--- src/rtl/mem_port_arbiter.sv ---
// mem_port_arbiter: shares the on-chip memory data port between two masters.
//   master 0 = CPU load/store, master 1 = UART loader / debug DMA.
// Ownership is registered and round-robin. One owner is served at a time,
// for at most MAX_BURST consecutive beats while the other master is waiting.
// Arbitration out of idle costs a one-cycle bubble. A hand-over between
// owners costs no bubble.
//
// Ports
//   clock, reset              : clock, asynchronous active-low reset
//   mX_req/addr/wdata/we      : master X single-beat request
//   mX_gnt                    : beat issued to memory this cycle (combinational)
//   mX_rvalid                 : read data for master X is on rdata this cycle
//   rdata                     : shared read data (mem_rdata pass-through)
//   mem_en/we/addr/wdata      : memory-side strobe, write enable, address, data
//   mem_rdata                 : memory read data, valid the cycle after a read
module mem_port_arbiter #(
  parameter int unsigned AW        = 16,
  parameter int unsigned DW        = 16,
  parameter int unsigned MAX_BURST = 4
) (
  input  logic          clock,
  input  logic          reset,
  input  logic          m0_req,
  input  logic [AW-1:0] m0_addr,
  input  logic [DW-1:0] m0_wdata,
  input  logic          m0_we,
  output logic          m0_gnt,
  output logic          m0_rvalid,
  input  logic          m1_req,
  input  logic [AW-1:0] m1_addr,
  input  logic [DW-1:0] m1_wdata,
  input  logic          m1_we,
  output logic          m1_gnt,
  output logic          m1_rvalid,
  output logic [DW-1:0] rdata,
  output logic          mem_en,
  output logic          mem_we,
  output logic [AW-1:0] mem_addr,
  output logic [DW-1:0] mem_wdata,
  input  logic [DW-1:0] mem_rdata
);

  localparam logic [1:0] StIdle = 2'd0;
  localparam logic [1:0] StOwn0 = 2'd1;
  localparam logic [1:0] StOwn1 = 2'd2;

  localparam logic [3:0] BurstLast = 4'(MAX_BURST - 1);

  logic [1:0] state_q, state_d;
  logic       last_q, last_d;
  logic [3:0] burst_cnt_q, burst_cnt_d;
  logic       rv0_q, rv0_d;
  logic       rv1_q, rv1_d;

  logic       own_id;
  logic       own_req;
  logic       oth_req;
  logic [1:0] oth_state;
  logic       burst_done;

  // Grants and the memory-side mux. Idle outputs are driven to zero so the
  // MMIO snoopers never see a stale address or data word.
  always_comb begin
    m0_gnt    = (state_q == StOwn0) & m0_req;
    m1_gnt    = (state_q == StOwn1) & m1_req;
    mem_en    = m0_gnt | m1_gnt;
    mem_we    = 1'b0;
    mem_addr  = '0;
    mem_wdata = '0;
    if (m0_gnt) begin
      mem_we    = m0_we;
      mem_addr  = m0_addr;
      mem_wdata = m0_wdata;
    end else if (m1_gnt) begin
      mem_we    = m1_we;
      mem_addr  = m1_addr;
      mem_wdata = m1_wdata;
    end
  end

  // Owner-relative view of the two masters; only meaningful in StOwn0/StOwn1.
  always_comb begin
    own_id    = (state_q == StOwn1);
    own_req   = own_id ? m1_req : m0_req;
    oth_req   = own_id ? m0_req : m1_req;
    oth_state = own_id ? StOwn0 : StOwn1;
    // '>=' also covers a count that ran past the limit while the other
    // master was quiet, so a late arrival still gets the port.
    burst_done = (burst_cnt_q >= BurstLast);
  end

  always_comb begin
    state_d     = state_q;
    last_d      = last_q;
    burst_cnt_d = burst_cnt_q;
    unique case (state_q)
      StIdle: begin
        burst_cnt_d = 4'd0;
        if (m0_req && m1_req) begin
          state_d = last_q ? StOwn0 : StOwn1;
        end else if (m0_req) begin
          state_d = StOwn0;
        end else if (m1_req) begin
          state_d = StOwn1;
        end
      end
      StOwn0, StOwn1: begin
        if (!own_req || (burst_done && oth_req)) begin
          last_d      = own_id;
          burst_cnt_d = 4'd0;
          state_d     = oth_req ? oth_state : StIdle;
        end else if (burst_cnt_q != 4'hF) begin
          burst_cnt_d = burst_cnt_q + 4'd1;
        end
      end
      default: begin
        state_d     = StIdle;
        burst_cnt_d = 4'd0;
      end
    endcase
  end

  // Read return: the beat's owner is remembered independently of the state
  // register, so a hand-over never disturbs an outstanding rvalid.
  always_comb begin
    rv0_d = m0_gnt & ~m0_we;
    rv1_d = m1_gnt & ~m1_we;
  end

  assign m0_rvalid = rv0_q;
  assign m1_rvalid = rv1_q;
  assign rdata     = mem_rdata;

  always_ff @(posedge clock or negedge reset) begin
    if (!reset) begin
      state_q     <= StIdle;
      last_q      <= 1'b1;
      burst_cnt_q <= 4'd0;
      rv0_q       <= 1'b0;
      rv1_q       <= 1'b0;
    end else begin
      state_q     <= state_d;
      last_q      <= last_d;
      burst_cnt_q <= burst_cnt_d;
      rv0_q       <= rv0_d;
      rv1_q       <= rv1_d;
    end
  end

endmodule
--- config.mk ---
export PLATFORM = ihp-sg13g2
export DESIGN_NAME = mem_port_arbiter
export DESIGN_NICKNAME = d
export VERILOG_FILES = /design/src/rtl/mem_port_arbiter.sv
export SDC_FILE = /design/constraint.sdc
export NUM_CORES = 1
export LEC_CHECK = 0
export BUFFER_PORTS_ARGS = -buffer_cell sg13g2_buf_2
export CAP_MARGIN = 25
export CORE_MARGIN = 17
export CORE_UTILIZATION = 36
export DETAILED_ROUTE_END_ITERATION = 6
export GPL_TIMING_DRIVEN = 0
export PLACE_DENSITY = 0.87
export SLEW_MARGIN = 20
export SYNTH_ARGS = -nofsm -noshare
export SYNTH_HDL_FRONTEND = slang
export SYNTH_SLANG_ARGS = --single-unit
--- constraint.sdc ---
create_clock -name clock -period 3.1 [get_ports clock]
set_clock_uncertainty 0.1 [all_clocks]
set_input_delay 0.62 -clock clock [delete_from_list [all_inputs] [get_ports clock]]
set_output_delay 0.62 -clock clock [all_outputs]
set_load 0.01 [all_outputs]
# Word level (Yosys, flattened, before mapping)

Cells that the tools add are included.

Memory bits (read-only): 0
Flip-flop bits (word level): 9
Bits in latches: 0
Memories: 0
Memory bits (writable): 0
Input bits: 86
Output and inout bits: 54

Shifts and indexed selects: 0
Mux-type cells: 19
Equality and inequality tests: 6
Reduce and logical (&&, ||, !) cells: 8
Divide/modulo/power cells: 0
Magnitude comparators: 1
Add/subtract/negate cells: 1
Bitwise operators: 7
Multipliers: 0

Operators with widths:

| operator                                                                             | count |
|---|---|
| 16-bit two-way mux                                                                   | 4 |
| 2-bit two-way mux                                                                    | 7 |
| 4-bit two-way mux                                                                    | 3 |
| 4-bit inequality test (second input constant)                                        | 2 |
| 4-bit by 1-bit adder with 4-bit output (second input constant)                       | 1 |
| 1-bit AND                                                                            | 4 |
| 4-bit by 2-bit greater-or-equal comparator with 1-bit output (second input constant) | 1 |
| 1-bit two-way mux                                                                    | 4 |
| 2-bit case mux with 2 select lines                                                   | 1 |
| 2-bit AND reduction                                                                  | 2 |
| 3-bit inequality test (second input constant)                                        | 1 |
| 2-bit by 1-bit equality test with 1-bit output (second input constant)               | 1 |
| 2-bit equality test (second input constant)                                          | 1 |
| 1-bit logical AND                                                                    | 2 |
| 2-bit logical NOT                                                                    | 1 |
| 2-bit inequality test (second input constant)                                        | 1 |
| 1-bit NOT                                                                            | 2 |
| 2-bit OR reduction                                                                   | 1 |
| 1-bit logical NOT                                                                    | 1 |
| 1-bit logical OR                                                                     | 1 |
| 1-bit OR                                                                             | 1 |

# Logic depth before layout (Yosys ltp)

Gate-level depths: netlist of the first run.

Word-level depth: 6
Gate-level depth with buffers: 6
Depth with buffers taken out: 4

# Worst setup path before layout of the first run

Ideal clock, no wire load.

Path type: input port to output port
From: input m0_req
To: output mem_addr[10]
Path slack: 1,267 ps
Data arrival time: 1,113 ps
Path buffers: 2
Required time: 2,380 ps
Stages on the path: 6
Path through: nand2_1 -> nor2_1 -> buf_2 -> buf_2 -> a22oi_1 -> inv_1

Word-level cells in the longest chain between the ends: 2

Ends and longest elaborated chain:

| element            | line | RTL |
|---|---|---|
| start, declared    | 23   | `input logic m0_req,` |
| 1-bit AND          | 64   | `m0_gnt = (state_q == StOwn0) & m0_req;` |
| net m0_gnt         | 27   | `output logic m0_gnt,` |
| 16-bit two-way mux | 70   | `if (m0_gnt) begin` |
| end, declared      | 38   | `output logic [AW-1:0] mem_addr,` |

The timed path passes the listed nets, and every way through them passes these cells.

# Final worst setup path of the first run

From: input m1_req
To: output mem_addr[13]

Word-level cells in the longest chain between the ends: 3

Ends and longest elaborated chain:

| element            | line | RTL |
|---|---|---|
| start, declared    | 29   | `input logic m1_req,` |
| 1-bit AND          | 65   | `m1_gnt = (state_q == StOwn1) & m1_req;` |
| 16-bit two-way mux | 74   | `end else if (m1_gnt) begin` |
| 16-bit two-way mux | 70   |  |

No other way between the ends.

==> out/summary.txt, run 1 <==
drt pass-1 iters -> 4
commonest non-fill, non-tap cell in the layout -> buf_2
Seq/Total Area, Yosys -> 0.272
Peak supply drop -> 932 µV
Port Buffers -> 123
Site Rows -> 17
PD cells -> 131 nW/µm²
clock sink count -> 9
f_max -> 422 MHz
RSZ-0062 raised after global routing -> no
CP Max Fanout -> 8
DR WL Metal4 -> 136 µm
routed length on Metal2 -> 3.78 mm
Cells after Synth -> 142
Worst path slowest cell -> buf_1
Max-Cap Viols -> 0
crit path DAT -> 1.65 ns
area of the mapped netlist -> 1620 µm²
Area growth syn-to-layout -> 75.6%
share of post-route cells with drive strength above 1 -> 0.493
main area contributors after synthesis -> dfrbpq_1 27%, a22oi_1 23%, inv_1 12%, buf_1 7.2%, buf_8 5.8%
vias -> 1,388
Die W -> 101 µm
dpl hpwl -> 6.06 mm
Worst slew margin -> 0.909
Ant. Diodes -> 0
Clock Pin Slew Worst Setup and Hold Paths -> 0.05 ns
first-pass GRT wire length -> 10.1 mm
max layer used -> Metal4
post-CTS resize count -> 0
Starting Density -> 0.379
worst path cell trace -> buf_2 > inv_1 > nor2_1 > buf_4 > buf_1 > buf_8 > buf_1 > a22oi_1 > inv_1 > buf_2
DRC viols -> 0
Final nets -> 367
initial antenna violation count -> 0
final wirelength -> 6.83 mm
max incr delay on CP -> 0.20 ns
largest net degree at the start of global routing -> 9
CP Launch Type -> primary input
Final Max Tran Viols -> 0
leakage power -> 112 nW
Worst-Margin Slew -> 0.228 ns
Mapped Avg Cell Area -> 11.4 µm²
Req. time, crit path -> 2.38 ns
Final setup viols -> 0
Max Root-Sink Buffers -> 2
number of global-route vias before repair -> 1,411
Ys Warns -> 1
Crit. End Element -> primary output
cts hold-fix bufs -> 0
setup total negative slack -> 0 ns
xor/xnor share of the synthesized area -> 0
Final ANT Viol Nets -> 0
grt ovf -> 0
Top Ports -> 140
area fraction in compound gates after synthesis -> 0.329
syn_nets -> 228
Final GP Congestion -> 0.630
leading area contributor after synthesis -> dfrbpq_1
WL Metal3 -> 2.91 mm
Core ar. -> 4290 µm²
mux cell area share after synthesis -> 0
H-tree Lvls -> 1
Clock Latency Late Sink -> 0.15 ns
Initial DRC Count -> 99
top-area cell type share of the netlist area -> 0.272
distinct cell type count after synthesis -> 21
Tmin final -> 2.37 ns
GRT Total Usage -> 0.0893
tap cells -> 0
Inserted Clock Buffers -> 3
largest family of logic cells by synthesized area -> compound AO/OA/AOI/OAI gates
drt wl/cell -> 24.4 µm
CTS tree -> built
Worst Hold Class -> flip-flop to flip-flop
commonest non-fill, non-tap cells in the layout -> 130 x buf_2, 37 x inv_1, 34 x a22oi_1, 27 x buf_1
die height -> 101 µm
Post-CTS Setup Repair Bufs -> 0
simple-gate area share of the yosys netlist -> 0.117
status -> completed
clock root buffer -> buf_2
Tcrit/Tclk final -> 0.765
Setup Crit Path Kind -> primary input to primary output
#FFs+latches synth -> 9
Vias per Instance -> 4.96
total power -> 0.372 mW
DIE AREA -> 10,200 µm²
Hold Fails Final Rpt -> 0
max-fanout violation count -> 0
metal layers:
layer,GRT usage,vias to the layer above
Metal1,-,749
Metal2,0.242,604
Metal3,0.131,35
Metal4,0,0
Metal5,0,-
critical path, delay by kind of cell:
family / cells / cell delay, ns
buf+inv: 8 / 0.85
compound gates: 1 / 0.10
simple gates: 1 / 0.07
through the flow:
stage	hold WS (ns)	setup WS [ns]	instances	cell area, µm²	util
final	0.196	0.728	280	2850	0.665
after global routing	0.215	0.588	280	2850	0.665
after CTS	0.205	0.712	280	2850	0.665
after detailed placement	0.189	0.705	276	2820	0.658
after global placement	0.185	1.04	265	2740	0.639
after floorplan	0.165	1.27	142	1620	-
layout make-up:
type | count | area, µm²
fill | 232 | 1440
clock inverter | 1 | 5.44
multi-input combinational | 72 | 726
clock buffer | 3 | 27.2
buffer | 25 | 261
sequential | 9 | 441
inverter | 36 | 196
timing repair buffer | 134 | 1200
cell families after synthesis:
group | after synthesis
AO/OA/AOI/OAI | 50
buffers and inverters | 61
flip-flops | 9
AND/OR/NAND/NOR | 22
report_power, final:
part / internal, mW / switching, mW
Combinational: 0.0809 / 0.0735
Clock: 0.0201 / 0.0234
Sequential: 0.170 / 0.00488
Total: 0.271 / 0.102
registers in the layout, summed over array words and instances, names as in the netlist:
register     cells
m1_rvalid        1
state_q          2
last_q           1
m0_rvalid        1
burst_cnt_q      4
cell usage after synthesis, drive strengths merged:
library cell	number
a21oi	3
a221oi	3
and2	2
a22oi	34
nor3	2
nand3	1
inv	36
o21ai	9
or2	4
nand2	4
nand3b	1
a21o	1
nand2b	2
dfrbpq	9
buf	25
nor2	6
final timing paths:
kind	startpoint	end	slack, ns	cells past startpoint
min reg2reg	burst_cnt_q[0]	burst_cnt_q[0]	0.20	1
max reg2reg	burst_cnt_q[0]	burst_cnt_q[0]	1.90	6
max	m1_req	mem_addr[13]	0.73	10
min in group asynchronous	reset	state_q[0]	0.53	1
max in group asynchronous	reset	m0_rvalid	2.08	2
min	burst_cnt_q[0]	burst_cnt_q[0]	0.20	1
No activity file was read; power rests on OpenSTA's default activity.
==> inputs of run 2 (changes only) <==
--- a/config.mk
+++ b/config.mk
@@ -8,10 +8,10 @@
 export BUFFER_PORTS_ARGS = -buffer_cell sg13g2_buf_2
 export CAP_MARGIN = 25
 export CORE_MARGIN = 17
-export CORE_UTILIZATION = 36
+export CORE_UTILIZATION = 30
 export DETAILED_ROUTE_END_ITERATION = 6
 export GPL_TIMING_DRIVEN = 0
-export PLACE_DENSITY = 0.87
+export PLACE_DENSITY = 0.77
 export SLEW_MARGIN = 20
 export SYNTH_ARGS = -nofsm -noshare
 export SYNTH_HDL_FRONTEND = slang
==> constraint.sdc (replaced) <==
create_clock -name clock -period 2.1 [get_ports clock]
set_clock_uncertainty 0.1 [all_clocks]
set_input_delay 0.42 -clock clock [delete_from_list [all_inputs] [get_ports clock]]
set_output_delay 0.42 -clock clock [all_outputs]
set_load 0.01 [all_outputs]
==> out/summary.txt, run 2 (same netlist as run 1, synthesis figures left out) <==
status -> completed
Clock Latency Late Sink -> 0.16 ns (about the same)
total power -> 0.574 mW (+54%)
FF/Latch Area -> 441 µm² (unchanged)
Final nets -> 367 (unchanged)
hold slack -> 0.204 ns (+0.00723 ns)
Site Rows -> 18 (+1)
Worst path slowest cell -> dfrbpq_1
initial antenna violation count -> 0 (unchanged)
WL Metal3 -> 2.36 mm (-19%)
drt wl/cell -> 23.4 µm (-4.0%)
number of global-route vias before repair -> 1,395 (-1.1%)
clock sink count -> 9 (unchanged)
CP Max Fanout -> 8 (unchanged)
Req. time, crit path -> 1.58 ns (-0.80 ns)
Port Buffers -> 123 (unchanged)
biggest regs -> burst_cnt_q x4, state_q x2
Peak supply drop -> 1510 µV (+62%)
Tcrit/Tclk final -> 0.929
placed cells -> 276 (unchanged)
Comb pwr share -> 0.394 (-0.021)
Clk network pwr share -> 0.156 (+0.039)
Ant. Diodes -> 0 (unchanged)
Crit. End Element -> primary output
RSZ-0062 raised after global routing -> no
DIE AREA -> 11,600 µm² (+13%)
setup total negative slack -> 0 ns (unchanged)
reg2reg path depth -> 6 (unchanged)
sw frac -> 0.261 (-0.0125)
crit path DAT -> 1.43 ns (-0.22 ns)
dpl hpwl -> 5.90 mm (-2.7%)
share of post-route cells with drive strength above 1 -> 0.496 (+0.00357)
Seq pwr share -> 0.450 (-0.018)
drt pass-1 iters -> 4 (unchanged)
WP depth -> 10 (unchanged)
crit-path leading delay family -> buffers and inverters
max FFs per register -> 4 (unchanged)
routed length on Metal2 -> 4.13 mm (+9.1%)
Hold Fails Final Rpt -> 0 (unchanged)
PD cells -> 200 nW/µm² (+53%)
commonest non-fill, non-tap cells in the layout -> 128 x buf_2, 37 x inv_1, 34 x a22oi_1, 26 x buf_1
CTS tree -> built
Max Root-Sink Buffers -> 2 (unchanged)
final wirelength -> 6.55 mm (-4.0%)
GRT Total Usage -> 0.0753 (-0.0139)
NetSw -> 0.150 mW (+47%)
Die W -> 108 µm (+6.3%)
Core ar. -> 4960 µm² (+16%)
first-pass GRT wire length -> 9.44 mm (-6.8%)
placed cell area -> 2820 µm² (unchanged)
Place WS -> 0.0913 ns (-0.614 ns)
Initial DRC Count -> 99 (unchanged)
Starting Density -> 0.327 (-0.0516)
area occupied by multi-input gates -> 726 µm² (unchanged)
Worst Hold Class -> flip-flop to flip-flop
largest net degree at the start of global routing -> 9 (unchanged)
Final WS setup -> 0.150 ns (-0.578 ns)
Final setup viols -> 0 (unchanged)
clock root buffer -> buf_4
Cell Count, Final, Fillers Out -> 280 (unchanged)
Final Util -> 0.578 (-0.0870)
DRC viols -> 0 (unchanged)
max incr delay on CP -> 0.18 ns (-0.02 ns)
Int Pwr -> 0.425 mW (+57%)
CP Launch Type -> flip-flop
leakage power -> 149 nW (+34%)
Worst-Margin Slew -> 0.215 ns (-0.0131 ns)
Worst slew margin -> 0.914 (+0.00522)
die height -> 108 µm (+6.3%)
Inserted Clock Buffers -> 3 (unchanged)
Final GP Congestion -> 0.604 (-4.2%)
Clock Pin Slew Worst Setup and Hold Paths -> 0.04 ns (about the same)
cts hold-fix bufs -> 0 (unchanged)
tap cells -> 0 (unchanged)
FILL cells -> 311 (+34%)
Post-CTS Setup Repair Bufs -> 0 (unchanged)
DR WL Metal4 -> 68 µm (-50%)
Vias per Instance -> 4.70 (-5.3%)
Max-Cap Viols -> 0 (unchanged)
worst path cell trace -> buf_1 > nand2b_1 > nor2_1 > buf_4 > buf_2 > buf_8 > buf_1 > a22oi_1 > inv_1 > buf_2
f_max -> 513 MHz
Top Ports -> 140 (unchanged)
Area growth syn-to-layout -> 76.8%
max-fanout violation count -> 0 (unchanged)
Final Max Tran Viols -> 0 (unchanged)
H-tree Lvls -> 1 (unchanged)
Setup Crit Path Kind -> flip-flop to primary output
hold depth -> 1 (unchanged)
Worst Path Buf+Inv -> 7 (-1)
Final ANT Viol Nets -> 0 (unchanged)
Reg with most FFs -> burst_cnt_q
vias -> 1,315 (-5.3%)
final instance area -> 2870 µm² (+0.64%)
commonest non-fill, non-tap cell in the layout -> buf_2
Tmin final -> 1.95 ns
grt ovf -> 0 (unchanged)
-- run 2: cell types whose count changed in the layout (fill, tap and decap cells not counted) --
cell   previous run  this run
buf_1            27        26
buf_2           130       128
buf_4             1         4
-- run 2: what timing repair did --
item                       in CTS  in global routing
setup endpoints to repair       0                 24
resized for setup               0                  1
hold endpoints to repair        0                  0
-- run 2: layout make-up --
type / instances / area share
Sequential cell: 9 / 0.154
Clock buffer: 3 / 0.0152
Timing Repair Buffer: 134 / 0.417
Buffer: 25 / 0.0910
Clock inverter: 1 / 0.00190
Inverter: 36 / 0.0683
Multi-Input combinational cell: 72 / 0.253
-- run 2: per-layer routing --
layer / up-vias / part of all wire / GRT usage
Metal4: 0 / 0.010 / 0
Metal1: 749 / - / -
Metal3: 10 / 0.36 / 0.104
Metal2: 556 / 0.63 / 0.211
Metal5: - / 0 / 0
-- run 2: power by group through the flow --
stage               Combinational (mW)  Sequential, mW  Clock, mW
finish                           0.226           0.259     0.0898
global route                     0.248           0.260     0.0963
CTS                              0.227           0.259     0.0917
detailed placement               0.227           0.261          0
global placement                 0.214           0.263          0
floorplan                        0.102           0.261          0
-- run 2: worst paths after layout --
kind / slack, ns / to / startpoint
max: 0.15 / mem_addr[7] / state_q[0]
min: 0.20 / burst_cnt_q[0] / burst_cnt_q[0]
min in group asynchronous: 0.33 / last_q / reset
max in group asynchronous: 1.30 / burst_cnt_q[2] / reset
max reg2reg: 0.91 / burst_cnt_q[0] / burst_cnt_q[0]
min reg2reg: 0.20 / burst_cnt_q[0] / burst_cnt_q[0]
==> inputs of run 3 (changes only) <==
--- a/config.mk
+++ b/config.mk
@@ -5,13 +5,14 @@
 export SDC_FILE = /design/constraint.sdc
 export NUM_CORES = 1
 export LEC_CHECK = 0
+export ABC_AREA = 1
 export BUFFER_PORTS_ARGS = -buffer_cell sg13g2_buf_2
 export CAP_MARGIN = 25
 export CORE_MARGIN = 17
-export CORE_UTILIZATION = 30
+export CORE_UTILIZATION = 32
 export DETAILED_ROUTE_END_ITERATION = 6
 export GPL_TIMING_DRIVEN = 0
-export PLACE_DENSITY = 0.77
+export PLACE_DENSITY = 0.79
 export SLEW_MARGIN = 20
 export SYNTH_ARGS = -nofsm -noshare
 export SYNTH_HDL_FRONTEND = slang
==> out/summary.txt, run 3 <==
status -> completed
Ys Warns -> 1 (unchanged)
Initial DRC Count -> 45 (-55%)
top cells by count, synth -> 46 x nand2_1, 44 x inv_1, 35 x o21ai_1, 19 x buf_1, 9 x dfrbpq_1
share of post-route cells with drive strength above 1 -> 0.420 (-0.0764)
Final WS setup -> 0.257 ns (+0.107 ns)
Max Root-Sink Buffers -> 2 (unchanged)
Final ANT Viol Nets -> 0 (unchanged)
syn_nets -> 270 (+18%)
number of global-route vias before repair -> 1,457 (+4.4%)
clock sink count -> 9 (unchanged)
largest net degree at the start of global routing -> 9 (unchanged)
Hold Fails Final Rpt -> 0 (unchanged)
post-CTS resize count -> 0 (unchanged)
commonest non-fill, non-tap cells in the layout -> 126 x buf_2, 46 x nand2_1, 45 x inv_1, 35 x o21ai_1, 27 x buf_1
top-area cell type share of the netlist area -> 0.250 (-0.0215)
Cells after Synth -> 184 (+30%)
DIE AREA -> 11,700 µm² (+1.2%)
Crit. End Element -> primary output
Peak supply drop -> 3200 µV (+110%)
leakage power -> 161 nW (+8.0%)
Core ar. -> 5310 µm² (+6.9%)
Inserted Clock Buffers -> 3 (unchanged)
Max-Cap Viols -> 0 (unchanged)
Setup Crit Path Kind -> primary input to primary output
grt ovf -> 0 (unchanged)
RSZ-0062 raised after global routing -> no
Starting Density -> 0.332 (+0.00473)
routed length on Metal2 -> 3.71 mm (-10%)
Worst path slowest cell -> buf_1
worst path cell trace -> buf_2 > nand3_1 > buf_4 > buf_1 > buf_1 > buf_1 > o21ai_1 > buf_2
Final GP Congestion -> 0.611 (+1.2%)
area of the mapped netlist -> 1760 µm² (+8.5%)
max-fanout violation count -> 0 (unchanged)
initial antenna violation count -> 0 (unchanged)
Final Max Tran Viols -> 0 (unchanged)
Clock Pin Slew Worst Setup and Hold Paths -> 0.03 ns (about the same)
clock root buffer -> buf_4
Worst Hold Class -> flip-flop to flip-flop
die height -> 108 µm (+0.59%)
Worst Path Buf+Inv -> 6 (-1)
Worst-Margin Slew -> 0.271 ns (+0.0556 ns)
CP Max Fanout -> 8 (unchanged)
biggest regs -> burst_cnt_q x4, state_q x2
H-tree Lvls -> 1 (unchanged)
Final setup viols -> 0 (unchanged)
Tmin final -> 1.84 ns (-0.107 ns)
max incr delay on CP -> 0.15 ns (-0.03 ns)
Post-CTS Setup Repair Bufs -> 0 (unchanged)
Ant. Diodes -> 0 (unchanged)
DRC viols -> 0 (unchanged)
Reg with most FFs -> burst_cnt_q
Vias per Instance -> 4.37 (-6.9%)
Worst path most repeated cell -> buf_1
DR WL Metal4 -> 67 µm (-1.5%)
Place WS -> 0.221 ns (+0.130 ns)
Port Buffers -> 123 (unchanged)
top_reg_cell synth -> dfrbpq_1
final wirelength -> 6.50 mm (-0.79%)
crit path DAT -> 1.32 ns (-0.11 ns)
drt pass-1 iters -> 4 (unchanged)
main area contributors after synthesis -> dfrbpq_1 25%, nand2_1 19%, o21ai_1 18%, inv_1 14%, buf_1 7.8%
Req. time, crit path -> 1.58 ns (about the same)
Seq/Total Area, Yosys -> 0.250 (-0.0215)
Final nets -> 406 (+11%)
f_max -> 543 MHz (+5.8%)
Top Ports -> 140 (unchanged)
WL Metal3 -> 2.72 mm (+15%)
Worst slew margin -> 0.892 (-0.0222)
GRT Total Usage -> 0.0746 (-0.000733)
Tcrit/Tclk final -> 0.878 (-0.0511)
Mapped Avg Cell Area -> 9.57 µm² (-16%)
vias -> 1,395 (+6.1%)
top-count cell post-synth -> nand2_1
setup total negative slack -> 0 ns (unchanged)
FF/Latch Area -> 441 µm² (unchanged)
FILL cells -> 338 (+8.7%)
cts hold-fix bufs -> 0 (unchanged)
Final Util -> 0.562 (-0.0160)
Site Rows -> 19 (+1)
drt wl/cell -> 20.4 µm (-13%)
crit-path leading delay family -> buffers and inverters
Area growth syn-to-layout -> 69.4%
CP Launch Type -> primary input
leading area contributor after synthesis -> dfrbpq_1
dpl hpwl -> 5.90 mm (about the same)
CTS tree -> built
commonest non-fill, non-tap cell in the layout -> buf_2
#FFs+latches synth -> 9 (unchanged)
hold slack -> 0.211 ns (+0.00797 ns)
Clock Latency Late Sink -> 0.16 ns (about the same)
Die W -> 108 µm (+0.59%)
PD cells -> 300 nW/µm² (+50%)
area occupied by multi-input gates -> 891 µm² (+23%)
max FFs per register -> 4 (unchanged)
distinct cell type count after synthesis -> 17 (-19%)
first-pass GRT wire length -> 9.86 mm (+4.4%)
tap cells -> 0 (unchanged)
## run 3: cell types whose count changed after synthesis, sizes merged, moves of 3 or more
cell | before | now
or2 | 4 | 0
a22oi | 34 | 0
inv | 36 | 45
o21ai | 9 | 35
a221oi | 3 | 0
nand2 | 4 | 48
nand3 | 1 | 6
## run 3: worst paths after layout
path	end	cells past startpoint	slack (ns)	from
worst min-delay path	burst_cnt_q[2]	2	0.21	burst_cnt_q[2]
max in group asynchronous	burst_cnt_q[2]	2	1.31	reset
worst min register to register	burst_cnt_q[2]	2	0.21	burst_cnt_q[2]
min in group asynchronous	m1_rvalid	1	0.33	reset
worst max-delay path	mem_wdata[11]	8	0.26	m1_req
worst max register to register	burst_cnt_q[2]	6	0.81	state_q[1]
## run 3: cell type report
cell class                 instances  share of cell area
timing repair buffer             131               0.393
multi-input combinational        107               0.298
sequential                         9               0.148
inverter                          45              0.0839
buffer                            23              0.0602
clock buffer                       3              0.0146
clock inverter                     1             0.00182
## run 3: power breakdown
part,total [mW],internal (mW),switching [mW]
logic,0.483,0.219,0.263
registers,0.322,0.295,0.0270
clock network,0.0891,0.0536,0.0353
total,0.894,0.568,0.326
## run 3: stage by stage
step                      total power, mW  instance area (µm²)  cells
final                               0.894                 2980    319
after global routing                0.964                 2980    319
after CTS                           0.904                 2980    319
after detailed placement            0.815                 2940    315
after global placement              0.790                 2880    307
after floorplan                     0.573                 1760    184
## run 3: logic make-up (layout without fill, tap and decap cells)
logic type                after synthesis  after routing  share of synthesized area
buffers and inverters                  68            203                      0.244
and+or+nand+nor                        65             65                      0.284
AOI/OAI and AO/OA                      41             41                      0.213
DFF                                     9              9                      0.250
xor gates and xnor gates                1              1                    0.00824
## run 3: worst min-delay path: cells and delay by family (launching register included)
kind / cells / cell delay (ns)
flip-flops: 1 / 0.18
AO/OA/AOI/OAI: 1 / 0.05
AND/OR/NAND/NOR: 1 / 0.05
## run 3: per-layer routing
| metal | GRT usage | vias to the layer above | part of all wire |
|---|---|---|---|
| Metal1 | - | 818 | - |
| Metal2 | 0.199 | 561 | 0.57 |
| Metal3 | 0.111 | 16 | 0.42 |
| Metal4 | 0 | 0 | 0.010 |
| Metal5 | 0 | - | 0 |
